The PDK used here is IHP SG13G2 with a modified .lib file: the timing, capacitance and power values were changed, while the .lef, .gds and wire RC files are unchanged. All results below are for the modified .lib, and differ from what the original PDK gives.

### config.mk
export PLATFORM = ihp-sg13g2
export DESIGN_NAME = uart_rx_deserializer
export DESIGN_NICKNAME = d
export VERILOG_FILES = /design/src/rtl/uart_pkg.sv /design/src/rtl/uart_baud_tick.sv /design/src/rtl/uart_rx_deserializer.sv
export SDC_FILE = /design/constraint.sdc
export NUM_CORES = 1
export LEC_CHECK = 0
export BUFFER_PORTS_ARGS = -buffer_cell sg13g2_buf_2
export CORE_MARGIN = 24
export CORE_UTILIZATION = 54
export CTS_BUF_LIST = sg13g2_buf_4
export DETAILED_ROUTE_END_ITERATION = 10
export GPL_ROUTABILITY_DRIVEN = 0
export LIB_FILES = /design/modified/sg13g2_stdcell_typ_1p20V_25C.lib
export PLACE_DENSITY = 0.75
export SKIP_CTS_REPAIR_TIMING = 1
export SLEW_MARGIN = 20
export SYNTH_ARGS = -nofsm -noshare
export SYNTH_HDL_FRONTEND = slang
export SYNTH_SLANG_ARGS = --single-unit
### constraint.sdc
create_clock -name clk -period 1.9 [get_ports clk]
set_input_delay 0.095 -clock clk [delete_from_list [all_inputs] [get_ports clk]]
set_output_delay 0.095 -clock clk [all_outputs]
set_load 0.1 [all_outputs]
### src/rtl/uart_pkg.sv
`default_nettype none
// ============================================================================
// Module      : uart_pkg
// Description : Shared definitions for the UART receive path.
//               Contains the receiver FSM state encodings, the idle line
//               level, and the ASCII command bytes understood by the
//               downstream colour-command parser.
// Revision    : 1.0 - initial release
// ============================================================================
package uart_pkg;

  // Receiver FSM state encodings
  localparam logic [2:0] ST_IDLE   = 3'd0;
  localparam logic [2:0] ST_START  = 3'd1;
  localparam logic [2:0] ST_DATA   = 3'd2;
  localparam logic [2:0] ST_PARITY = 3'd3;
  localparam logic [2:0] ST_STOP   = 3'd4;
  localparam logic [2:0] ST_BREAK  = 3'd5;

  // Level of an idle (marking) serial line
  localparam logic IDLE_LEVEL = 1'b1;

  // Command bytes shared with the colour parser
  localparam logic [7:0] CMD_RED   = 8'h72;  // 'r'
  localparam logic [7:0] CMD_GREEN = 8'h67;  // 'g'
  localparam logic [7:0] CMD_BLUE  = 8'h62;  // 'b'
  localparam logic [7:0] CMD_WHITE = 8'h57;  // 'W'
  localparam logic [7:0] CMD_BLACK = 8'h42;  // 'B'
  localparam logic [7:0] ASCII_0   = 8'h30;  // '0'
  localparam logic [7:0] ASCII_9   = 8'h39;  // '9'
  localparam logic [7:0] ASCII_A   = 8'h41;  // 'A'
  localparam logic [7:0] ASCII_F   = 8'h46;  // 'F'

  // True when the byte is an upper-case hexadecimal digit character
  function automatic logic is_hex_ascii(input logic [7:0] c);
    return ((c >= ASCII_0) && (c <= ASCII_9)) || ((c >= ASCII_A) && (c <= ASCII_F));
  endfunction

endpackage
`default_nettype wire

### src/rtl/uart_baud_tick.sv
`default_nettype none
// ============================================================================
// Module      : uart_baud_tick
// Description : Free-running divider producing one sample_tick_o pulse every
//               DIVISOR clocks. restart_i synchronously reloads the count so
//               that sampling phase is aligned to a detected start edge.
// Revision    : 1.0 - initial release
// ============================================================================
module uart_baud_tick #(
  parameter int DIVISOR = 54
) (
  input  logic clk,
  input  logic reset,
  input  logic restart_i,
  output logic sample_tick_o
);

  localparam int            CW     = (DIVISOR > 1) ? $clog2(DIVISOR) : 1;
  localparam logic [CW-1:0] C_LAST = CW'(DIVISOR - 1);

  logic [CW-1:0] cnt_q;
  logic [CW-1:0] cnt_d;

  // Next count: wrap at the terminal value, or reload on a restart request
  always_comb begin
    cnt_d = cnt_q + CW'(1);
    if (restart_i || (cnt_q == C_LAST)) begin
      cnt_d = '0;
    end
  end

  // Divider count register
  always_ff @(posedge clk) begin
    if (reset) begin
      cnt_q <= '0;
    end else begin
      cnt_q <= cnt_d;
    end
  end

  assign sample_tick_o = (cnt_q == C_LAST);

endmodule
`default_nettype wire

### src/rtl/uart_rx_deserializer.sv
`default_nettype none
// ============================================================================
// Module      : uart_rx_deserializer
// Description : 8N1 UART receiver with oversampled mid-bit sampling, start
//               glitch rejection and framing-error detection. Emits each good
//               byte on uart_data with a single-cycle uart_data_valid strobe.
//               Optional macro UART_RX_PARITY_EN switches the frame to 8E1
//               and enables the parity_error pulse.
// Revision    : 1.0 - initial release
// ============================================================================
module uart_rx_deserializer
  import uart_pkg::*;
#(
  parameter int CLK_FREQ_HZ = 100_000_000,
  parameter int BAUD_RATE   = 115200,
  parameter int OVERSAMPLE  = 16
) (
  input  logic       clk,
  input  logic       reset,
  input  logic       rx,
  output logic [7:0] uart_data,
  output logic       uart_data_valid,
  output logic       framing_error,
  output logic       parity_error
);

  localparam int            DIVISOR = CLK_FREQ_HZ / (BAUD_RATE * OVERSAMPLE);
  localparam int            TW      = $clog2(OVERSAMPLE);
  localparam logic [TW-1:0] C_HALF  = TW'(OVERSAMPLE / 2 - 1);
  localparam logic [TW-1:0] C_FULL  = TW'(OVERSAMPLE - 1);

  logic          sync1_q, sync2_q, rx_prev_q;
  logic [2:0]    state_q, state_d;
  logic [TW-1:0] tick_cnt_q;
  logic [2:0]    bit_cnt_q;
  logic [7:0]    shift_q;
  logic          fin_q, fin_stop_q;
  logic [7:0]    data_q;
  logic          valid_q, ferr_q, perr_q;

  logic rx_sync, fall_edge, sample_tick, mid_half, mid_full, par_ok;
  logic tick_restart, cnt_clr, cnt_inc, shift_en, finish;
`ifdef UART_RX_PARITY_EN
  logic par_en;
  logic par_bit_q;
`endif

  assign rx_sync   = sync2_q;
  assign fall_edge = rx_prev_q & ~sync2_q;
  assign mid_half  = sample_tick && (tick_cnt_q == C_HALF);
  assign mid_full  = sample_tick && (tick_cnt_q == C_FULL);

  uart_baud_tick #(
    .DIVISOR(DIVISOR)
  ) u_baud_tick (
    .clk          (clk),
    .reset        (reset),
    .restart_i    (tick_restart),
    .sample_tick_o(sample_tick)
  );

  // Two-flop synchronizer plus a delayed copy for start-edge detection
  always_ff @(posedge clk) begin
    if (reset) begin
      sync1_q   <= IDLE_LEVEL;
      sync2_q   <= IDLE_LEVEL;
      rx_prev_q <= IDLE_LEVEL;
    end else begin
      sync1_q   <= rx;
      sync2_q   <= sync1_q;
      rx_prev_q <= sync2_q;
    end
  end

  // FSM state register
  always_ff @(posedge clk) begin
    if (reset) begin
      state_q <= ST_IDLE;
    end else begin
      state_q <= state_d;
    end
  end

  // FSM next state; leaves STOP at the mid-sample so back-to-back frames fit
  always_comb begin
    state_d = state_q;
    case (state_q)
      ST_IDLE:   if (fall_edge) state_d = ST_START;
      ST_START:  if (mid_half) state_d = rx_sync ? ST_IDLE : ST_DATA;
      ST_DATA: begin
        if (mid_full && (bit_cnt_q == 3'd7)) begin
`ifdef UART_RX_PARITY_EN
          state_d = ST_PARITY;
`else
          state_d = ST_STOP;
`endif
        end
      end
`ifdef UART_RX_PARITY_EN
      ST_PARITY: if (mid_full) state_d = ST_STOP;
`endif
      ST_STOP:   if (mid_full) state_d = rx_sync ? ST_IDLE : ST_BREAK;
      ST_BREAK:  if (rx_sync) state_d = ST_IDLE;
      default:   state_d = ST_IDLE;
    endcase
  end

  // FSM outputs: counter control, sampling strobes and frame completion
  always_comb begin
    tick_restart = 1'b0;
    cnt_clr      = 1'b0;
    cnt_inc      = 1'b0;
    shift_en     = 1'b0;
    finish       = 1'b0;
`ifdef UART_RX_PARITY_EN
    par_en       = 1'b0;
`endif
    case (state_q)
      ST_IDLE: begin
        tick_restart = fall_edge;
        cnt_clr      = fall_edge;
      end
      ST_START: begin
        cnt_clr = mid_half;
        cnt_inc = sample_tick && !mid_half;
      end
      ST_DATA: begin
        shift_en = mid_full;
        cnt_clr  = mid_full;
        cnt_inc  = sample_tick && !mid_full;
      end
`ifdef UART_RX_PARITY_EN
      ST_PARITY: begin
        par_en  = mid_full;
        cnt_clr = mid_full;
        cnt_inc = sample_tick && !mid_full;
      end
`endif
      ST_STOP: begin
        finish  = mid_full;
        cnt_clr = mid_full;
        cnt_inc = sample_tick && !mid_full;
      end
      default: ;
    endcase
  end

  // Sampling datapath: tick/bit counters, shift register, stop-bit capture
  always_ff @(posedge clk) begin
    if (reset) begin
      tick_cnt_q <= '0;
      bit_cnt_q  <= '0;
      shift_q    <= '0;
      fin_q      <= 1'b0;
      fin_stop_q <= IDLE_LEVEL;
    end else begin
      if (cnt_clr) begin
        tick_cnt_q <= '0;
      end else if (cnt_inc) begin
        tick_cnt_q <= tick_cnt_q + TW'(1);
      end
      if (state_q != ST_DATA) begin
        bit_cnt_q <= '0;
      end else if (shift_en && (bit_cnt_q != 3'd7)) begin
        bit_cnt_q <= bit_cnt_q + 3'd1;
      end
      if (shift_en) begin
        shift_q <= {rx_sync, shift_q[7:1]};
      end
      fin_q <= finish;
      if (finish) begin
        fin_stop_q <= rx_sync;
      end
    end
  end

`ifdef UART_RX_PARITY_EN
  // Captured parity bit for the even-parity check
  always_ff @(posedge clk) begin
    if (reset) begin
      par_bit_q <= 1'b0;
    end else if (par_en) begin
      par_bit_q <= rx_sync;
    end
  end

  assign par_ok = ~^{shift_q, par_bit_q};
`else
  assign par_ok = 1'b1;
`endif

  // Output registers: data is only replaced by a fully valid frame
  always_ff @(posedge clk) begin
    if (reset) begin
      data_q  <= 8'h00;
      valid_q <= 1'b0;
      ferr_q  <= 1'b0;
      perr_q  <= 1'b0;
    end else begin
      valid_q <= fin_q & fin_stop_q & par_ok;
      ferr_q  <= fin_q & ~fin_stop_q;
      perr_q  <= fin_q & ~par_ok;
      if (fin_q && fin_stop_q && par_ok) begin
        data_q <= shift_q;
      end
    end
  end

  assign uart_data       = data_q;
  assign uart_data_valid = valid_q;
  assign framing_error   = ferr_q;
  assign parity_error    = perr_q;

endmodule
`default_nettype wire

### ihp-sg13g2_excerpts/config.mk
# Some lines of ihp-sg13g2/config.mk
# A value set with ?= is a default, which the design's own settings replace.
export DONT_USE_CELLS += \
sg13g2_lgcp_1 \
sg13g2_sighold \
sg13g2_slgcp_1 \
sg13g2_dfrbp_2
export CORE_MARGIN ?= 17.5
export PLACE_DENSITY ?= 0.65
export MIN_ROUTING_LAYER    ?= Metal2
export MAX_ROUTING_LAYER    ?= Metal5
### ihp-sg13g2_excerpts/tech.lef
# Some lines of ihp-sg13g2/lef/sg13g2_tech.lef
LAYER Metal2
  TYPE ROUTING ;
  DIRECTION VERTICAL ;
  PITCH 0.48 ;
  WIDTH 0.20 ;
END Metal2
LAYER Metal3
  TYPE ROUTING ;
  DIRECTION HORIZONTAL ;
  PITCH 0.42 ;
  WIDTH 0.20 ;
END Metal3
LAYER Metal4
  TYPE ROUTING ;
  DIRECTION VERTICAL ;
  PITCH 0.48 ;
  WIDTH 0.20 ;
END Metal4
LAYER Metal5
  TYPE ROUTING ;
  DIRECTION HORIZONTAL ;
  PITCH 0.42 ;
  WIDTH 0.20 ;
END Metal5
# Some lines of ihp-sg13g2/lef/sg13g2_stdcell.lef
SITE CoreSite
  CLASS CORE ;
  SIZE 0.48 BY 3.78 ;
END CoreSite
### ihp-sg13g2_excerpts/setRC.tcl
# Some lines of ihp-sg13g2/setRC.tcl
# Resistance in kohm and capacitance in pF, per um of wire. Final timing uses extracted values instead.
set_layer_rc -layer Metal2 -resistance 2.53519E-03 -capacitance 1.69121E-04
set_layer_rc -layer Metal3 -resistance 1.54329E-03 -capacitance 1.82832E-04
set_layer_rc -layer Metal4 -resistance 6.31424E-04 -capacitance 1.66454E-04
set_layer_rc -layer Metal5 -resistance 6.84051E-04 -capacitance 8.57431E-05
set_wire_rc -signal -resistance 2.07259E-03 -capacitance 1.73072E-04
set_wire_rc -clock -resistance 2.48603E-03 -capacitance 1.44812E-04
### ihp-sg13g2_excerpts/modified/cells.lib
/* modified .lib: these are not the original PDK's values */
/* Excerpt of the modified library that the flow read. Cells: for some kinds of gate, the type with
   the most instances after synthesis (run 1). It also covers part of the worst setup path after
   synthesis (run 1). Some of that path's arcs have their delay table, with only the index points
   near the path's slews and loads. Where several tables fit an arc's edges, the slowest sets its
   delay; tables that set no delay on this path are left out. Further tables are examples, with
   their first few index points only. Other cells, attributes and tables are omitted. */
/* /design/modified/sg13g2_stdcell_typ_1p20V_25C.lib (modified) */
library (sg13g2_stdcell_typ_1p20V_25C) {
  delay_model : table_lookup;
  capacitive_load_unit (1,pf);
  leakage_power_unit : "1pW";
  time_unit : "1ns";
  voltage_unit : "1V";
  nom_voltage : 1.2;
  power_lut_template (POWER_7x7ds1) {
    variable_1 : input_transition_time;
    variable_2 : total_output_net_capacitance;
  }
  lu_table_template (TIMING_DELAY_7x7ds1) {
    variable_1 : input_net_transition;
    variable_2 : total_output_net_capacitance;
  }
  power_lut_template (passive_POWER_7x1ds1) {
    variable_1 : input_transition_time;
  }
  cell (sg13g2_a21o_1) {
    area : 12.7008;
    pin (X) {
      direction : "output";
      function : "((A1*A2)+B1)";
      timing () {
        related_pin : "A2";
        timing_sense : positive_unate;
        timing_type : combinational;
        when : "!B1";
        cell_fall (TIMING_DELAY_7x7ds1) {
          index_1 ("0.0966, 0.174, 0.3294");
          index_2 ("0.001, 0.0234");
          values ( \
            "0.163437, 0.244208", \
            "0.190406, 0.272883", \
            "0.230652, 0.316907" \
          );
        }
      }
    }
    pin (A1) {
      direction : "input";
      capacitance : 0.00230994;
      rise_capacitance : 0.00230348;
      fall_capacitance : 0.00231641;
    }
    pin (A2) {
      direction : "input";
      capacitance : 0.00238624;
      rise_capacitance : 0.00242368;
      fall_capacitance : 0.00234879;
    }
    pin (B1) {
      direction : "input";
      capacitance : 0.00223689;
      rise_capacitance : 0.00229157;
      fall_capacitance : 0.00218221;
    }
  }
  cell (sg13g2_a21oi_1) {
    area : 9.072;
    cell_leakage_power : 61.8176;
    pin (Y) {
      direction : "output";
      function : "!((A1*A2)+B1)";
      internal_power () {
        related_pin : "B1";
        rise_power (POWER_7x7ds1) {
          index_1 ("0.0186, 0.0966");
          index_2 ("0.001, 0.0234");
          values ( \
            "0.00255754, 0.00306783", \
            "0.00248975, 0.00278401" \
          );
        }
      }
    }
    pin (A1) {
      direction : "input";
      capacitance : 0.00256183;
      rise_capacitance : 0.00253803;
      fall_capacitance : 0.00258563;
    }
    pin (A2) {
      direction : "input";
      capacitance : 0.00259207;
      rise_capacitance : 0.00263145;
      fall_capacitance : 0.00255269;
    }
    pin (B1) {
      direction : "input";
      capacitance : 0.00244655;
      rise_capacitance : 0.00250648;
      fall_capacitance : 0.00238662;
    }
  }
  cell (sg13g2_and2_1) {
    area : 9.072;
    cell_leakage_power : 78.4377;
    pin (X) {
      direction : "output";
      function : "(A*B)";
      timing () {
        related_pin : "A";
        timing_sense : positive_unate;
        timing_type : combinational;
        cell_rise (TIMING_DELAY_7x7ds1) {
          index_1 ("0.0186, 0.0966, 0.174");
          index_2 ("0.001, 0.0234");
          values ( \
            "0.0676235, 0.137784", \
            "0.100457, 0.17161", \
            "0.122003, 0.193999" \
          );
        }
      }
    }
    pin (A) {
      direction : "input";
      capacitance : 0.00200862;
      rise_capacitance : 0.00201005;
      fall_capacitance : 0.00200718;
    }
    pin (B) {
      direction : "input";
      capacitance : 0.00200353;
      rise_capacitance : 0.00204571;
      fall_capacitance : 0.00196136;
    }
  }
  cell (sg13g2_buf_1) {
    area : 7.2576;
    cell_leakage_power : 63.9839;
    pin (X) {
      direction : "output";
      function : "A";
      timing () {
        related_pin : "A";
        timing_sense : positive_unate;
        timing_type : combinational;
        cell_rise (TIMING_DELAY_7x7ds1) {
          index_1 ("0.0186, 0.0966");
          index_2 ("0.001, 0.0234");
          values ( \
            "0.0462218, 0.107243", \
            "0.0771661, 0.138782" \
          );
        }
      }
    }
    pin (A) {
      direction : "input";
      capacitance : 0.00199178;
      rise_capacitance : 0.0020176;
      fall_capacitance : 0.00196596;
    }
  }
  cell (sg13g2_dfrbpq_1) {
    area : 48.9888;
    cell_leakage_power : 331.835;
    pin (Q) {
      direction : "output";
      function : "IQ";
      timing () {
        related_pin : "CLK";
        timing_sense : non_unate;
        timing_type : rising_edge;
        cell_rise (TIMING_DELAY_7x7ds1) {
          index_1 ("0.0186, 0.0966");
          index_2 ("0.001, 0.0234, 0.039");
          values ( \
            "0.15006, 0.212694, 0.254277", \
            "0.186128, 0.249314, 0.291009" \
          );
        }
      }
    }
    pin (CLK) {
      direction : "input";
      capacitance : 0.00221574;
      rise_capacitance : 0.00237548;
      fall_capacitance : 0.00202938;
      internal_power () {
        rise_power (passive_POWER_7x1ds1) {
          index_1 ("0.0186, 0.0966");
          values ( \
            "0.020547, 0.0198285" \
          );
        }
      }
    }
    pin (D) {
      direction : "input";
      capacitance : 0.0011357;
      rise_capacitance : 0.00112762;
      fall_capacitance : 0.00114378;
    }
    pin (RESET_B) {
      direction : "input";
      capacitance : 0.00406933;
      rise_capacitance : 0.00407727;
      fall_capacitance : 0.0040627;
    }
    ff (IQ,IQN) {
      clear : "RESET_B'";
      clocked_on : "CLK";
      next_state : "D";
    }
  }
  cell (sg13g2_inv_1) {
    area : 5.4432;
    cell_leakage_power : 28.9815;
    pin (Y) {
      direction : "output";
      function : "!(A)";
      timing () {
        related_pin : "A";
        timing_sense : negative_unate;
        timing_type : combinational;
        cell_rise (TIMING_DELAY_7x7ds1) {
          index_1 ("0.0186, 0.0966");
          index_2 ("0.001, 0.0234");
          values ( \
            "0.0257059, 0.106121", \
            "0.0497917, 0.159224" \
          );
        }
      }
    }
    pin (A) {
      direction : "input";
      capacitance : 0.00306817;
      rise_capacitance : 0.00312354;
      fall_capacitance : 0.00301281;
    }
  }
  cell (sg13g2_mux2_2) {
    area : 19.9584;
    cell_leakage_power : 235.062;
    pin (X) {
      direction : "output";
      function : "(!S*A0)+(S*A1)";
      timing () {
        related_pin : "S";
        timing_sense : positive_unate;
        timing_type : combinational;
        when : "(!A0 * A1)";
        cell_fall (TIMING_DELAY_7x7ds1) {
          index_1 ("0.0186, 0.0966");
          index_2 ("0.001, 0.0468, 0.078");
          values ( \
            "0.116423, 0.187288, 0.221242", \
            "0.144702, 0.215562, 0.249794" \
          );
        }
      }
    }
    pin (A0) {
      direction : "input";
      capacitance : 0.0029384;
      rise_capacitance : 0.00298024;
      fall_capacitance : 0.00289656;
    }
    pin (A1) {
      direction : "input";
      capacitance : 0.00304779;
      rise_capacitance : 0.00308977;
      fall_capacitance : 0.0030058;
    }
    pin (S) {
      direction : "input";
      capacitance : 0.00534471;
      rise_capacitance : 0.00539392;
      fall_capacitance : 0.0052955;
    }
  }
  cell (sg13g2_nand2_1) {
    area : 7.2576;
    cell_leakage_power : 34.1232;
    pin (Y) {
      direction : "output";
      function : "!(A*B)";
      internal_power () {
        related_pin : "B";
        rise_power (POWER_7x7ds1) {
          index_1 ("0.0186, 0.0966");
          index_2 ("0.001, 0.0234");
          values ( \
            "0.00253196, 0.00272346", \
            "0.00233394, 0.00254677" \
          );
        }
      }
    }
    pin (A) {
      direction : "input";
      capacitance : 0.00308795;
      rise_capacitance : 0.00313257;
      fall_capacitance : 0.00304332;
    }
    pin (B) {
      direction : "input";
      capacitance : 0.00318659;
      rise_capacitance : 0.00331275;
      fall_capacitance : 0.00306041;
    }
  }
  cell (sg13g2_nand3_1) {
    area : 9.072;
    pin (Y) {
      direction : "output";
      function : "!(A*B*C)";
      timing () {
        related_pin : "A";
        timing_sense : negative_unate;
        timing_type : combinational;
        cell_fall (TIMING_DELAY_7x7ds1) {
          index_1 ("0.0186, 0.0966, 0.174, 0.3294, 0.6408");
          index_2 ("0.001, 0.0234, 0.039");
          values ( \
            "0.0557906, 0.228909, 0.347099", \
            "0.0881642, 0.275693, 0.394556", \
            "0.108754, 0.320458, 0.441673", \
            "0.137345, 0.395233, 0.528477", \
            "0.178877, 0.510145, 0.669623" \
          );
        }
      }
    }
    pin (A) {
      direction : "input";
      capacitance : 0.00308135;
      rise_capacitance : 0.00311984;
      fall_capacitance : 0.00304287;
    }
    pin (B) {
      direction : "input";
      capacitance : 0.00322015;
      rise_capacitance : 0.00333295;
      fall_capacitance : 0.00310735;
    }
    pin (C) {
      direction : "input";
      capacitance : 0.00318771;
      rise_capacitance : 0.00331727;
      fall_capacitance : 0.00305816;
    }
  }
  cell (sg13g2_nor2_1) {
    area : 7.2576;
    cell_leakage_power : 31.5109;
    pin (Y) {
      direction : "output";
      function : "!(A+B)";
    }
    pin (A) {
      direction : "input";
      capacitance : 0.00319271;
      rise_capacitance : 0.00316279;
      fall_capacitance : 0.00322264;
    }
    pin (B) {
      direction : "input";
      capacitance : 0.00306501;
      rise_capacitance : 0.00314241;
      fall_capacitance : 0.00298761;
    }
  }
  cell (sg13g2_nor4_2) {
    area : 21.7728;
    pin (Y) {
      direction : "output";
      function : "!(A+B+C+D)";
      timing () {
        related_pin : "B";
        timing_sense : negative_unate;
        timing_type : combinational;
        cell_rise (TIMING_DELAY_7x7ds1) {
          index_1 ("0.0966, 0.174, 0.3294");
          index_2 ("0.001, 0.0468, 0.078");
          values ( \
            "0.134407, 0.416066, 0.604647", \
            "0.15125, 0.437725, 0.626704", \
            "0.174456, 0.478795, 0.668792" \
          );
        }
      }
    }
    pin (A) {
      direction : "input";
      capacitance : 0.00604682;
      rise_capacitance : 0.00597697;
      fall_capacitance : 0.00611667;
    }
    pin (B) {
      direction : "input";
      capacitance : 0.00600302;
      rise_capacitance : 0.0059848;
      fall_capacitance : 0.00602122;
    }
    pin (C) {
      direction : "input";
      capacitance : 0.00595566;
      rise_capacitance : 0.00598516;
      fall_capacitance : 0.00592617;
    }
    pin (D) {
      direction : "input";
      capacitance : 0.00581067;
      rise_capacitance : 0.00600461;
      fall_capacitance : 0.00561672;
    }
  }
  cell (sg13g2_o21ai_1) {
    area : 9.072;
    cell_leakage_power : 70.9184;
    pin (Y) {
      direction : "output";
      function : "!((A1+A2)*B1)";
      timing () {
        related_pin : "A1";
        timing_sense : negative_unate;
        timing_type : combinational;
        cell_rise (TIMING_DELAY_7x7ds1) {
          index_1 ("0.0186, 0.0966");
          index_2 ("0.001, 0.0234");
          values ( \
            "0.0574837, 0.192319", \
            "0.0819995, 0.220188" \
          );
        }
      }
    }
    pin (A1) {
      direction : "input";
      capacitance : 0.00370871;
      rise_capacitance : 0.0038106;
      fall_capacitance : 0.00360681;
    }
    pin (A2) {
      direction : "input";
      capacitance : 0.00367466;
      rise_capacitance : 0.00388029;
      fall_capacitance : 0.00346903;
    }
    pin (B1) {
      direction : "input";
      capacitance : 0.00353059;
      rise_capacitance : 0.00362958;
      fall_capacitance : 0.0034316;
    }
  }
  cell (sg13g2_or2_1) {
    area : 9.072;
    cell_leakage_power : 59.7454;
    pin (X) {
      direction : "output";
      function : "(A+B)";
      timing () {
        related_pin : "A";
        timing_sense : positive_unate;
        timing_type : combinational;
        cell_rise (TIMING_DELAY_7x7ds1) {
          index_1 ("0.0186, 0.0966, 0.174");
          index_2 ("0.001, 0.0234");
          values ( \
            "0.052421, 0.113777", \
            "0.0869833, 0.148826", \
            "0.109272, 0.171924" \
          );
        }
      }
    }
    pin (A) {
      direction : "input";
      capacitance : 0.00264156;
      rise_capacitance : 0.00263145;
      fall_capacitance : 0.00265166;
    }
    pin (B) {
      direction : "input";
      capacitance : 0.00245792;
      rise_capacitance : 0.00251339;
      fall_capacitance : 0.00240244;
    }
  }
  cell (sg13g2_tiehi) {
    area : 7.2576;
    cell_leakage_power : 24.3878;
    pin (L_HI) {
      direction : "output";
      function : "1";
    }
  }
  cell (sg13g2_xor2_1) {
    area : 14.5152;
    cell_leakage_power : 144.157;
    pin (X) {
      direction : "output";
      function : "(A^B)";
      timing () {
        related_pin : "A";
        timing_sense : non_unate;
        timing_type : combinational;
        cell_rise (TIMING_DELAY_7x7ds1) {
          index_1 ("0.0186, 0.0966, 0.174");
          index_2 ("0.001, 0.0234");
          values ( \
            "0.0687097, 0.22308", \
            "0.102187, 0.261807", \
            "0.122674, 0.294407" \
          );
        }
      }
    }
    pin (A) {
      direction : "input";
      capacitance : 0.0052282;
      rise_capacitance : 0.00529042;
      fall_capacitance : 0.00516596;
    }
    pin (B) {
      direction : "input";
      capacitance : 0.00467341;
      rise_capacitance : 0.00474726;
      fall_capacitance : 0.00459955;
    }
  }
}
(results with the modified .lib)
---- Yosys cells after proc, flatten, opt, wreduce, memory -nomap -nowiden ----
Cells that the tools add are included.
W data, S select, Z words.
storage, ports and cells
  bits in registers ....................... 39
  latch bits .............................. 0
  bits in writable memories ............... 0
  bits in read-only memories .............. 0
  bits of input ports ..................... 3
  output and inout bits ................... 11
  word-level logic and storage cells ...... 65
  memories kept ........................... 0
cells by class
  $add $sub $neg .......................... 3
  multipliers ............................. 0
  divide/modulo/power cells ............... 0
  magnitude comparators ................... 0
  eq/ne operators ......................... 15
  shift operators ......................... 0
  mux-type cells .......................... 13
  bitwise gates (word level) .............. 5
  reduce and logical (&&, ||, !) cells .... 16
operators with widths
  operator               count
  $mux W3                6
  $pmux W3 S5            1
  $ne A2 B2 Y1 const B   5
  $eq A3 B3 Y1 const B   3
  $reduce_or A2 Y1       4
  $logic_and A1 B1 Y1    7
  $add A6 B1 Y6 const B  1
  $eq A6 B6 Y1 const B   1
  $reduce_and A5 Y1      1
  $add A4 B1 Y4 const B  1
  $eq A4 B3 Y1 const B   1
  $eq A4 B4 Y1 const B   1
  $add A3 B1 Y3 const B  1
  $and A1 B1 Y1          3
  $eq A3 B1 Y1 const B   1
  $eq A3 B2 Y1 const B   1
  $logic_not A3 Y1       1
  $mux W1                3
  $ne A3 B2 Y1 const B   1
  $ne A3 B3 Y1 const B   1
  $pmux W1 S3            1
  $logic_not A1 Y1       2
  $mux W2                1
  $not A1 Y1             2
  2 further kinds        2

---- Logic depth before layout (Yosys ltp) ----
Gate-level depths: netlist (run 1).
  depth after elaboration ................. 5
  mapped depth ............................ 7
  depth with buffers taken out ............ 5

---- Cells and area by module ----
Synthesis (run 1) repeated with hierarchy kept, for this count alone.
unflattened totals
  cell total of the unflattened synthesis .. 207
  area total of the unflattened synthesis .. 3481.8 sq um
modules (own cells, without submodules)
  module                times used  cells an instance  area each (sq um)  seq. area each (sq um)
  uart_rx_deserializer  1           172                2926.6             1616.6
  uart_baud_tick        1           35                 555.2              293.9

---- Worst setup path before layout (run 1) ----
OpenSTA, ideal clock, no wires.
  path type ............................... flip-flop to flip-flop
  start ................................... reg u_baud_tick.cnt_q[0]
  end ..................................... reg state_q[0]
  library setup time ...................... 0.117 ns
  arrival ................................. 1.310 ns
  data required time ...................... 1.783 ns
  slack ................................... 0.473 ns
  cell stages (with the launch flop) ...... 6
  period minus slack after synthesis ...... 1.427 ns
  cell sequence ........................... dfrbpq_1 > nand3_1 > nor4_2 > nand3_1 > a21o_1 > mux2_2
on the way
  cells in the longest elaborated chain, start to end .. 5
RTL lines
  item                                  RTL line                    RTL
  from (decl)                           uart_baud_tick.sv:21        logic [CW-1:0] cnt_q;
  from (signal assigned)                uart_baud_tick.sv:37        cnt_q <= cnt_d;
  $eq A6 B6 Y1 *                        uart_baud_tick.sv:41        assign sample_tick_o = (cnt_q == C_LAST);
  $logic_and A1 B1 Y1                   uart_rx_deserializer.sv:51  assign mid_full = sample_tick && (tick_cnt_q == C_FULL);
  $logic_and A1 B1 Y1                   uart_rx_deserializer.sv:91  if (mid_full && (bit_cnt_q == 3'd7)) begin
  $ne A2 B2 Y1 (no source line)         --
  $reduce_and A5 Y1 (no source line) *  --
  to (signal assigned)                  uart_rx_deserializer.sv:80  state_q <= state_d;
  to (decl)                             uart_rx_deserializer.sv:33  logic [2:0] state_q, state_d;
Every way passes the cells marked *; elsewhere a longest branch is shown, timed or not.
A chain may end at the register's enable or synchronous reset.

---- Worst setup path in the final report (run 1) ----
  start ................................... reg u_baud_tick.cnt_q[0]
  end ..................................... reg fin_stop_q
on the way
  cells in the longest elaborated chain, start to end .. 3
RTL lines
  item                  RTL line                     RTL
  $eq A6 B6 Y1          uart_baud_tick.sv:41
  $logic_and A1 B1 Y1   uart_rx_deserializer.sv:51
  $mux W1               uart_rx_deserializer.sv:118  case (state_q)
  to (signal assigned)  uart_rx_deserializer.sv:172  fin_stop_q <= rx_sync;
  to (decl)             uart_rx_deserializer.sv:37   logic fin_q, fin_stop_q;
No other way between the ends.

---- The excerpt's cells in the synthesized netlist (run 1) ----
instances and area
  library cell                   count  total area (sq um)
  nand2_1                        42     304.8
  dfrbpq_1                       39     1910.6
  a21oi_1                        21     190.5
  nor2_1                         15     108.9
  nand3_1                        11     99.8
  buf_1                          9      65.3
  o21ai_1                        8      72.6
  inv_1                          6      32.7
  and2_1                         5      45.4
  xor2_1                         4      58.1
  or2_1                          4      36.3
  mux2_2                         3      59.9
  a21o_1                         3      38.1
  nor4_2                         1      21.8
  tiehi                          1      7.3
  types not in the excerpt (16)  45     529.7
  all cells                      217    3581.5

---- Worst setup path after synthesis (run 1), arc by arc ----
OpenSTA, ideal clock, no wires.
launch
  path type ............................... flip-flop to flip-flop
  launch clock arrival .................... 0.0000 ns
arcs
  library cell  timing arc  edge in and out  input slew (ns)  load (pF)  cell delay (ns)  arrival at the output (ns)
  dfrbpq_1      CLK -> Q    rise -> rise     0.0000           0.0209     0.1970           0.1970
  nand3_1       A -> Y      rise -> fall     0.0898           0.0191     0.2357           0.4327
  nor4_2        B -> Y      fall -> rise     0.2303           0.0305     0.3484           0.7811
  nand3_1       A -> Y      rise -> fall     0.3258           0.0049     0.1814           0.9625
  a21o_1        A2 -> X     fall -> fall     0.1445           0.0106     0.2152           1.1777
  mux2_2        S -> X      fall -> fall     0.0629           0.0011     0.1327           1.3104
at the end point
  arrival ................................. 1.3104 ns
  data required time ...................... 1.7833 ns
  slack ................................... 0.4729 ns

(results with the modified .lib)
==> results of run 1 <==
[metrics by stage]
stage	cells	util (%)	setup WS, ns
final	278	66.2	0.360
after global routing	278	66.2	0.226
after CTS	278	66.2	0.390
after detailed placement	268	64.0	0.408
after global placement	268	64.0	0.429
after floorplan	255	-	0.473
[routing by layer]
layer / vias to the layer above / track usage [%] / part of all wire, %
Metal1: 845 / - / -
Metal2: 625 / 11.4 / 55
Metal3: 25 / 7.15 / 43
Metal4: 0 / 0 / 1.6
Metal5: - / 0 / 0
[cell type report]
class                   instances  area (um^2)  area share [%]
multi-input cells             158         1490            36.6
flip-flops and latches         39         1910            47.1
clock inverters                 1         5.44           0.134
clock buffers                   9          131            3.22
repair buffers                 25          203            5.00
inverters                       6         32.7           0.804
tie cells                      40          290            7.15
[layout by cell type (no fill, tap or decap)]
master / count
a21o_1: 3
a21oi_1: 21
a221oi_1: 2
a22oi_1: 3
and2_1: 5
and3_1: 4
and4_1: 2
buf_1: 13
buf_2: 12
buf_4: 9
dfrbpq_1: 39
inv_1: 7
mux2_1: 1
mux2_2: 3
nand2_1: 42
nand2b_1: 4
nand2b_2: 1
nand3_1: 11
nand4_1: 2
nor2_1: 15
nor2b_1: 10
nor3_1: 6
nor4_1: 3
nor4_2: 1
o21ai_1: 8
or2_1: 4
or3_1: 1
or3_2: 1
tiehi: 39
tielo: 1
xnor2_1: 1
xor2_1: 4
[worst register-to-register path, stage by stage, from the launching register on]
cell	delay, ns
dfrbpq_1	0.23
nand3_1	0.31
nor4_2	0.20
buf_1	0.18
nand4_1	0.30
nor2b_1	0.14
o21ai_1	0.07
[logic make-up (layout without fill, tap and decap cells)]
kind of cell	after synthesis	count (layout)
mux	4	4
simple gates	112	112
xor+xnor	5	5
other cells	2	40
flops	39	39
compound gates	37	37
buf+inv	18	41
[state kept, by name, indices dropped and copies added (netlist names)]
| register | cells |
|---|---|
| state_q | 3 |
| uart_data | 8 |
| shift_q | 8 |
| rx_sync | 1 |
| bit_cnt_q | 3 |
| tick_cnt_q | 4 |
| framing_error | 1 |
| fin_q | 1 |
| uart_data_valid | 1 |
| u_baud_tick.cnt_q | 6 |
| fin_stop_q | 1 |
| sync1_q | 1 |
| rx_prev_q | 1 |
[power by group through the flow]
| stage | registers, mW | clock network (mW) | logic (mW) |
|---|---|---|---|
| global route | 2.11 | 0.496 | 0.189 |
| global placement | 2.13 | 0 | 0.170 |
| CTS | 2.11 | 0.466 | 0.169 |
| floorplan | 2.12 | 0 | 0.147 |
| finish | 2.11 | 0.453 | 0.171 |
| detailed placement | 2.13 | 0 | 0.168 |
[worst paths after layout]
check / endpoint / slack (ns) / depth (start not counted)
max reg2reg: fin_stop_q / 0.36 / 6
min: sync1_q / 0.07 / 2
min reg2reg: rx_sync / 0.28 / 1
max: fin_stop_q / 0.36 / 6
==> summary.md, run 1 <==
| Metric | Value |
|---|---|
| Post-Syn Instances | 217 |
| Rel. slew slack | 87.9% |
| CTS tree | done |
| Simple-gate share of the synthesized area | 27.2% |
| Endpoints failing setup | 0 |
| Antenna-violating nets left | 0 |
| Diode count | 0 |
| # DRC | 0 |
| IO Port Bufs | 12 |
| Initial DRC Count | 106 |
| Root Buffer | buf_4 |
| Final Max Tran Viols | 0 |
| PD cells | slightly below 700 mW/mm^2 |
| Via density | between 5 and 6 |
| Total power | roughly 2.7 mW |
| Vias | approximately 1500 |
| Initial antenna violation count | 0 |
| CP max stage delay | around 0.31 ns |
| # IOs | 14 |
| Area share of the largest cell type after synthesis | roughly 53% |
| Initial Util | 58.4% |
| Die H | between 100 and 150 um |
| Crit end category | flop |
| Gate power share | around 6.3% |
| Switching Power | about 260 uW |
| Critical path startpoint category | flop |
| Final Hold Vio Count | 0 |
| IR drop worst, VDD | approximately 25000 uV |
| Critical path type | flop to flop |
| Skew final | a little over 0.006 ns |
| Rows | 20 |
| Top delay family on crit path | simple AND/OR/NAND/NOR gates |
| Worst-path maximum fanout | 8 |
| Cell leakage power | roughly 67 nW |
| Clock power frac | between 15 and 20% |
| Die Wd | 129 um |
| WP data required | ~2.0 ns |
| Min Hold Slack | ~0.074 ns |
| CP max-delay cell | nand3_1 |
| Clock Latency Late Sink | around 0.20 ns |
| Nets | 282 |
| Dpl cell area | about 0.0039 mm^2 |
| Final period utilization | about four fifths |
| N_taps | 0 |
| Clock net sink count | 39 |
| Largest family of logic cells by synthesized area | simple AND/OR/NAND/NOR gates |
| Final non-filler cell area | roughly 0.0041 mm^2 |
| Metal3 WL | between 2000 and 2500 um |
| Register area share after synthesis | between 50 and 60% |
| Period minus WS final | approximately 1.5 ns |
| Most used standard cell by instance count after synthesis | nand2_1 |
| Fillers | about 320 |
| Max_cap viols | 0 |
| GRT Overall Usage | roughly 4.5% |
| Metal2 WL | 2810 um |
| Synthesized cell area | about 0.0036 mm^2 |
| Reg2reg start | u_baud_tick.cnt_q[0] |
| CP arrival | roughly 1.6 ns |
| Top post-synthesis cells by area | dfrbpq_1 (53%), nand2_1 (8.5%), a21oi_1 (5.3%) |
| Vias in the first global route | around 1500 |
| Complex-gate fraction of the synthesized area | between 10% and 20% |
| Area of the die | 0.0168 mm^2 |
| Ys flop type | dfrbpq_1 |
| Initial DRT Pass Iterations | 4 |
| Drt wl/cell | roughly 18 um |
| CP Cell Sequence | nand3_1, nor4_2, buf_1, nand4_1, nor2b_1, o21ai_1 |
| Syn_area_per_cell | around 17 um^2 |
| Core ar. | a little over 0.006 mm^2 |
| Synth area leader | dfrbpq_1 |
| Drt total wl | roughly 5100 um |
| Unrepaired setup endpoints after global routing | no |
| CP Launch Point | u_baud_tick.cnt_q[0] |
| Max-fanout violation count | 0 |
| CTS buffer count | 9 |
| Hold_sp | rx |
| Mux cell area share after synthesis | under 10% |
| GR Overflow Total | 0 |
| First-pass GRT wire length | between 8000 and 9000 um |
| Sw Ratio | a little under a tenth |
| Largest net degree at the start of global routing | 9 |
| WL Metal4 | 82 um |
| Layout cell share with drive strength beyond 1 | under 10% |
| Clock-pin slew on the worst setup and hold paths | ~0.040 ns |
| Hpwl dp | 3940 um |
| Layout area overhead | 13.4% |
| FMAX | roughly 0.65 GHz |
| P_int | approximately 2.5 mW |
| Setup_tns | 0 ns |
| H-tree levels | 3 |
| Seq pwr share | approximately 77% |
| Worst Tran Pin Value | between 0.3 and 0.4 ns |
| Hold/Removal Path Class | primary input to flop |
| XOR/XNOR Fraction of Synth Area | about 2.0% |
| #FFs+latches synth | 39 |
| Clock Path Buffers | 2 |
| Distinct cells, synth | 31 |
| Commonest cells post-synth | nand2_1 (42), dfrbpq_1 (39), a21oi_1 (21) |
| CP Buf/Inv Count | 1 |
| Status | finished, final reports clean |
| Yosys Warn Count | 1 |
Note: power is estimated with default switching activity, not from simulation.
==> inputs of run 2 (changes only) <==
--- a/config.mk
+++ b/config.mk
@@ -5,6 +5,7 @@
 export SDC_FILE = /design/constraint.sdc
 export NUM_CORES = 1
 export LEC_CHECK = 0
+export ABC_AREA = 1
 export BUFFER_PORTS_ARGS = -buffer_cell sg13g2_buf_2
 export CORE_MARGIN = 24
 export CORE_UTILIZATION = 54
@@ -12,7 +13,7 @@
 export DETAILED_ROUTE_END_ITERATION = 10
 export GPL_ROUTABILITY_DRIVEN = 0
 export LIB_FILES = /design/modified/sg13g2_stdcell_typ_1p20V_25C.lib
-export PLACE_DENSITY = 0.75
+export PLACE_DENSITY = 0.79
 export SKIP_CTS_REPAIR_TIMING = 1
 export SLEW_MARGIN = 20
 export SYNTH_ARGS = -nofsm -noshare
==> constraint.sdc (replaced) <==
create_clock -name clk -period 1.4 [get_ports clk]
set_input_delay 0.07 -clock clk [delete_from_list [all_inputs] [get_ports clk]]
set_output_delay 0.07 -clock clk [all_outputs]
set_load 0.1 [all_outputs]
(results with the modified .lib)
==> run 2 against run 1 <==
Sequential share of layout area up 2.8 points. Count of clock-buffer cells in the layout unchanged. Sequential cell count unchanged. Register-to-register slack worse by 0.22 ns. Final cell count down 3.2%. Via count down 12%. Clock power up 36%. Fmax up 22%. Critical path type unchanged. Highest routed layer unchanged.
==> summary.md, run 2 <==
| Metric | Value |
|---|---|
| Status | finished, final reports clean |
| Drt total wl | ~4400 um |
| IO Port Bufs | 12 |
| Skew final | between 0.006 and 0.007 ns |
| Cell leakage power | between 50 and 60 nW |
| Switching Power | about 460 uW |
| CP arrival | about 1.3 ns |
| WP data required | 1.47 ns |
| Critical path type | flop to flop |
| PD cells | between 1000 and 1500 mW/mm^2 |
| FMAX | 0.795 GHz |
| Layout area overhead | 16.6% |
| P_int | between 3 and 4 mW |
| Initial antenna violation count | 0 |
| CP Cell Sequence | nor2b_1, nand2_2, nor2_2, nand2_2, inv_8, buf_1, o21ai_1, a21oi_1 |
| Final std cells w/o fill | around 270 |
| Period minus WS final | about 1.3 ns |
| Top post-synthesis cells by area | dfrbpq_1 (58%), o21ai_1 (8.8%), nor2_1 (6.6%) |
| Commonest non-fill, non-tap cells in the layout | dfrbpq_1 (39), tiehi (39), o21ai_1 (32) |
| Core ar. | about 0.0056 mm^2 |
| Initial Util | 58.9% |
| # IOs | 14 |
| Max_cap viols | 0 |
| Hold_sp | reset |
| Commonest cells post-synth | dfrbpq_1 (39), o21ai_1 (32), nor2_1 (30) |
| Vias in the first global route | roughly 1300 |
| Final Max Tran Viols | 0 |
| Initial DRT Pass Iterations | 4 |
| Reg2reg start | u_baud_tick.cnt_q[0] |
| Sw Ratio | around an eighth |
| CP Launch Point | u_baud_tick.cnt_q[0] |
| Endpoints failing setup | 0 |
| Most used standard cell by instance count after synthesis | dfrbpq_1 |
| Largest family of logic cells by synthesized area | simple AND/OR/NAND/NOR gates |
| Syn_area_per_cell | roughly 16 um^2 |
| Yosys Warn Count | 1 |
| Rel. slew slack | between 80% and 90% |
| GRT Overall Usage | 4.15% |
| Hpwl dp | 3460 um |
| Simple-gate share of the synthesized area | between 20% and 30% |
| Unrepaired setup endpoints after global routing | no |
| Layout Utilization | 68.6% |
| Antenna-violating nets left | 0 |
| Area share of the largest cell type after synthesis | 58.1% |
| Layout cell share with drive strength beyond 1 | around an eighth |
| Vias | between 1000 and 1500 |
| N_taps | 0 |
| Clock Path Buffers | 2 |
| Clock Latency Late Sink | ~0.2 ns |
| Final Hold Vio Count | 0 |
| Clock-pin slew on the worst setup and hold paths | roughly 0.03 ns |
| Register area share after synthesis | around 58% |
| Die H | between 100 and 150 um |
| Worst Tran Pin Value | ~0.28 ns |
| DP Cell Count | between 200 and 300 |
| Final period utilization | 89.8% |
| Gate power share | around 10% |
| CTS buffer count | 9 |
| XOR/XNOR Fraction of Synth Area | 0% |
| CTS tree | done |
| Crit end category | flop |
| Diode count | 0 |
| First-pass GRT wire length | 7320 um |
| #FFs+latches synth | 39 |
| Min Hold Slack | between 0.02 and 0.03 ns |
| Max-fanout violation count | 0 |
| Largest net degree at the start of global routing | 9 |
| Ys flop type | dfrbpq_1 |
| # DRC | 0 |
| Die Wd | between 100 and 150 um |
| Area of the die | 0.0159 mm^2 |
| Fillers | ~290 |
| CP dominant cell by count | nand2_2 |
| Distinct cells, synth | 22 |
| CP max-delay cell | dfrbpq_1 |
| Initial DRC Count | between 60 and 70 |
| Complex-gate fraction of the synthesized area | between 10 and 15% |
| Mux cell area share after synthesis | 0% |
| Hold/Removal Path Class | primary input to flop |
| GR Overflow Total | 0 |
| Drt wl/cell | 16.2 um |
| CP max stage delay | approximately 0.20 ns |
| Synthesized cell area | 0.00329 mm^2 |
| Seq pwr share | between 70 and 80% |
| Via density | 4.90 |
| Rows | 19 |
| Setup_tns | 0 ns |
| Clock power frac | between 10% and 20% |
| H-tree levels | 3 |
| Worst-path maximum fanout | 8 |
| Post-Syn Instances | 206 |
| IR drop worst, VDD | around 6200 uV |
| Nets | between 200 and 300 |
| Total power | ~4.0 mW |
| Root Buffer | buf_4 |
| Critical path startpoint category | flop |
| Synth area leader | dfrbpq_1 |
| Clock net sink count | 39 |
run 2: changes by cell type after synthesis, moves of 4 or more:
cell     change
and2_1       -5
buf_1        -5
inv_1       +22
nand2_1     -29
nand2_2      +6
nand3_1      -9
nor2_1      +15
o21ai_1     +24
xor2_1       -4
run 2: kinds of logic after synthesis:
logic type,count (synthesis)
simple gates,79
other cells,2
compound gates,51
flops,39
buf+inv,35
run 2: layout make-up:
cell class	instances	area, um^2	area share, %
Sequential cell	39	1910	49.9
Multi-Input combinational cell	130	1130	29.6
Tie cell	40	290	7.58
Inverter	31	200	5.21
Timing Repair Buffer	19	161	4.21
Clock buffer	9	131	3.41
Clock inverter	1	5.44	0.142
run 2: metrics by stage:
step / worst slack, ns / area [um^2]
after detailed placement: 0.142 / 3700
final: 0.143 / 3830
after CTS: 0.127 / 3830
after global placement: 0.201 / 3700
after global routing: 0.0124 / 3830
after floorplan: 0.239 / 3560
run 2: power by group through the flow:
| stage | Sequential [mW] | Clock (mW) | Combinational, mW |
|---|---|---|---|
| floorplan | 2.97 | 0 | 0.334 |
| global route | 2.95 | 0.676 | 0.439 |
| CTS | 2.95 | 0.630 | 0.385 |
| global placement | 2.98 | 0 | 0.382 |
| detailed placement | 2.98 | 0 | 0.384 |
| finish | 2.95 | 0.614 | 0.388 |
run 2: per-layer routing:
metal | GRT usage (%) | wire length, um | part of all wire, %
Metal4 | 0 | 23 | 0.53
Metal5 | 0 | 0 | 0
Metal3 | 6.49 | 1940 | 45
Metal2 | 10.6 | 2400 | 55
run 2: worst paths after layout:
kind	end	slack (ns)	depth (start not counted)
worst max-delay path	shift_q[5]	0.14	8
worst min-delay path	fin_q	0.03	2
worst max register to register	shift_q[5]	0.14	8
worst min register to register	framing_error	0.27	1
run 2: critical path, delay by kind of cell, from the launching register on:
family	cells	cell delay [ns]
AO/OA/AOI/OAI	2	0.16
buffers and inverters	2	0.19
flip-flops	1	0.20
AND/OR/NAND/NOR	4	0.57
==> inputs of run 3 (changes only) <==
--- a/config.mk
+++ b/config.mk
@@ -8,12 +8,11 @@
 export ABC_AREA = 1
 export BUFFER_PORTS_ARGS = -buffer_cell sg13g2_buf_2
 export CORE_MARGIN = 24
-export CORE_UTILIZATION = 54
-export CTS_BUF_LIST = sg13g2_buf_4
+export CORE_UTILIZATION = 53
 export DETAILED_ROUTE_END_ITERATION = 10
 export GPL_ROUTABILITY_DRIVEN = 0
 export LIB_FILES = /design/modified/sg13g2_stdcell_typ_1p20V_25C.lib
-export PLACE_DENSITY = 0.79
+export PLACE_DENSITY = 0.77
 export SKIP_CTS_REPAIR_TIMING = 1
 export SLEW_MARGIN = 20
 export SYNTH_ARGS = -nofsm -noshare
(results with the modified .lib)
==> run 3 against run 2 <==
Highest routed layer unchanged. Combinational power rose by 3%. First-iteration DRC count fell by 23%. Hold slack improved by 0.014 ns. Critical path type unchanged. Via count rose by 2.1%. Sequential power barely moved. Power rose by 0.66%. Fmax barely moved. Non-clock buffer count rose by 1. Final area rose by 0.43%. Sequential cell count did not move.
==> summary.md, run 3 (synthesis results as in run 2) <==
| Metric | Value |
|---|---|
| Max_cap viols | 0 |
| Metal3 WL | 1900 um |
| Vias | between 1000 and 1500 |
| Crit end category | flop |
| Final Hold Vio Count | 0 |
| GRT Overall Usage | 4.21% |
| Clock Latency Late Sink | about 0.19 ns |
| Metal2 WL | approximately 2500 um |
| Rel. slew slack | approximately 90% |
| Clock Path Buffers | 2 |
| Layout cell share with drive strength beyond 1 | a little over an eighth |
| Layout area overhead | 17.1% |
| DP Cell Count | between 200 and 300 |
| WL Metal4 | a little over 50 um |
| Root Buffer | buf_4 |
| CP arrival | around 1.3 ns |
| Commonest non-fill, non-tap cells in the layout | dfrbpq_1 (39), tiehi (39), o21ai_1 (32) |
| GR Overflow Total | 0 |
| Die Wd | between 100 and 150 um |
| Clock net sink count | 39 |
| Initial Util | a little under three fifths |
| Hpwl dp | between 3000 and 4000 um |
| Hold/Removal Path Class | primary input to flop |
| # DRC | 0 |
| Final std cells w/o fill | between 200 and 300 |
| Skew final | 0.00406 ns |
| GRT busiest layer | Metal2 |
| Seq pwr share | 74.2% |
| Nets | approximately 270 |
| Final period utilization | 89.8% |
| Worst-path maximum fanout | 7 |
| # IOs | 14 |
| Critical path startpoint category | flop |
| Unrepaired setup endpoints after global routing | no |
| Period minus WS final | 1.26 ns |
| First-pass GRT wire length | ~7500 um |
| IR drop worst, VDD | 6900 uV |
| FMAX | between 0.7 and 0.8 GHz |
| Sw Ratio | between 10% and 20% |
| Worst R2R Setup Slack | 0.14 ns |
| IO Port Bufs | 12 |
| Core ar. | a little under 0.006 mm^2 |
| Area of the die | between 0.015 and 0.02 mm^2 |
| Status | finished, final reports clean |
| Grt Metal2 use | a little over a tenth |
| P_int | 3.51 mW |
| Worst Tran Pin Value | 0.305 ns |
| Clock-pin slew on the worst setup and hold paths | 0.04 ns |
| Gate power share | about 10% |
| WP data required | around 1.5 ns |
| Initial antenna violation count | 0 |
| Drt total wl | around 4400 um |
| Max-fanout violation count | 0 |
| Drt wl/cell | roughly 16 um |
| Largest net degree at the start of global routing | 9 |
| Clock power frac | approximately 16% |
| Vias in the first global route | about 1400 |
| Rows | 20 |
| CTS buffer count | 9 |
| N_taps | 0 |
| Die H | approximately 130 um |
| Switching Power | ~470 uW |
| Antenna-violating nets left | 0 |
| Initial DRT Pass Iterations | 4 |
| Endpoints failing setup | 0 |
| Initial DRC Count | 48 |
| Setup_tns | 0 ns |
| CTS tree | done |
| PD cells | 1030 mW/mm^2 |
| Diode count | 0 |
| Critical path type | flop to flop |
| Cell leakage power | ~67 nW |
| Via density | 4.99 |
| H-tree levels | 3 |
| GR Util Metal3 | 6.74% |
| Metal4 Use GR | 0% |
| Final Max Tran Viols | 0 |
[run 3: area by class of cell]
type / count / area (um^2)
inverter: 31 / 200
fill: 307 / 2100
multi-input combinational: 130 / 1130
timing repair buffer: 20 / 174
tie: 40 / 290
sequential: 39 / 1910
clock buffer: 10 / 140
[run 3: per-layer routing]
metal / up-vias / share of wire, %
Metal1: 783 / -
Metal2: 552 / 56
Metal3: 11 / 43
Metal4: 0 / 1.1
Metal5: - / 0
[run 3: worst max-delay path, cell delays in order (launching register included)]
cell and delay, ns:
dfrbpq_1 0.22, inv_8 0.05, nand3_1 0.21, o21ai_1 0.09
nor2b_1 0.20, o21ai_1 0.17, nor2_1 0.09, nor2_1 0.05
nor2_1 0.06
[run 3: path summary, 6_finish.rpt]
| check | startpoint | endpoint | cells past startpoint |
|---|---|---|---|
| hold reg to reg | fin_stop_q | framing_error | 1 |
| setup reg to reg | state_q[2] | tick_cnt_q[2] | 8 |
| setup / recovery | state_q[2] | tick_cnt_q[2] | 8 |
| hold / removal | reset | uart_data_valid | 2 |
[run 3: power groups by stage]
stage	registers [mW]	logic (mW)	clock network, mW
3_3_place_gp	2.98	0.384	0
6_report	2.95	0.399	0.629
4_1_cts	2.95	0.393	0.649
3_5_place_dp	2.98	0.391	0
5_1_grt	2.95	0.441	0.698
2_1_floorplan	2.97	0.334	0
[run 3: metrics by stage]
step / setup WS [ns] / util, % / instance area, um^2 / total power, mW / hold slack, ns
after floorplan: 0.239 / - / 3560 / 3.31 / 0.124
after global placement: 0.180 / 62.1 / 3690 / 3.36 / 0.238
after detailed placement: 0.147 / 62.1 / 3690 / 3.37 / 0.242
after CTS: 0.130 / 64.4 / 3830 / 3.99 / 0.0334
after global routing: 0.0140 / 64.7 / 3850 / 4.09 / 0.0325
final: 0.143 / 64.7 / 3850 / 3.98 / 0.0399
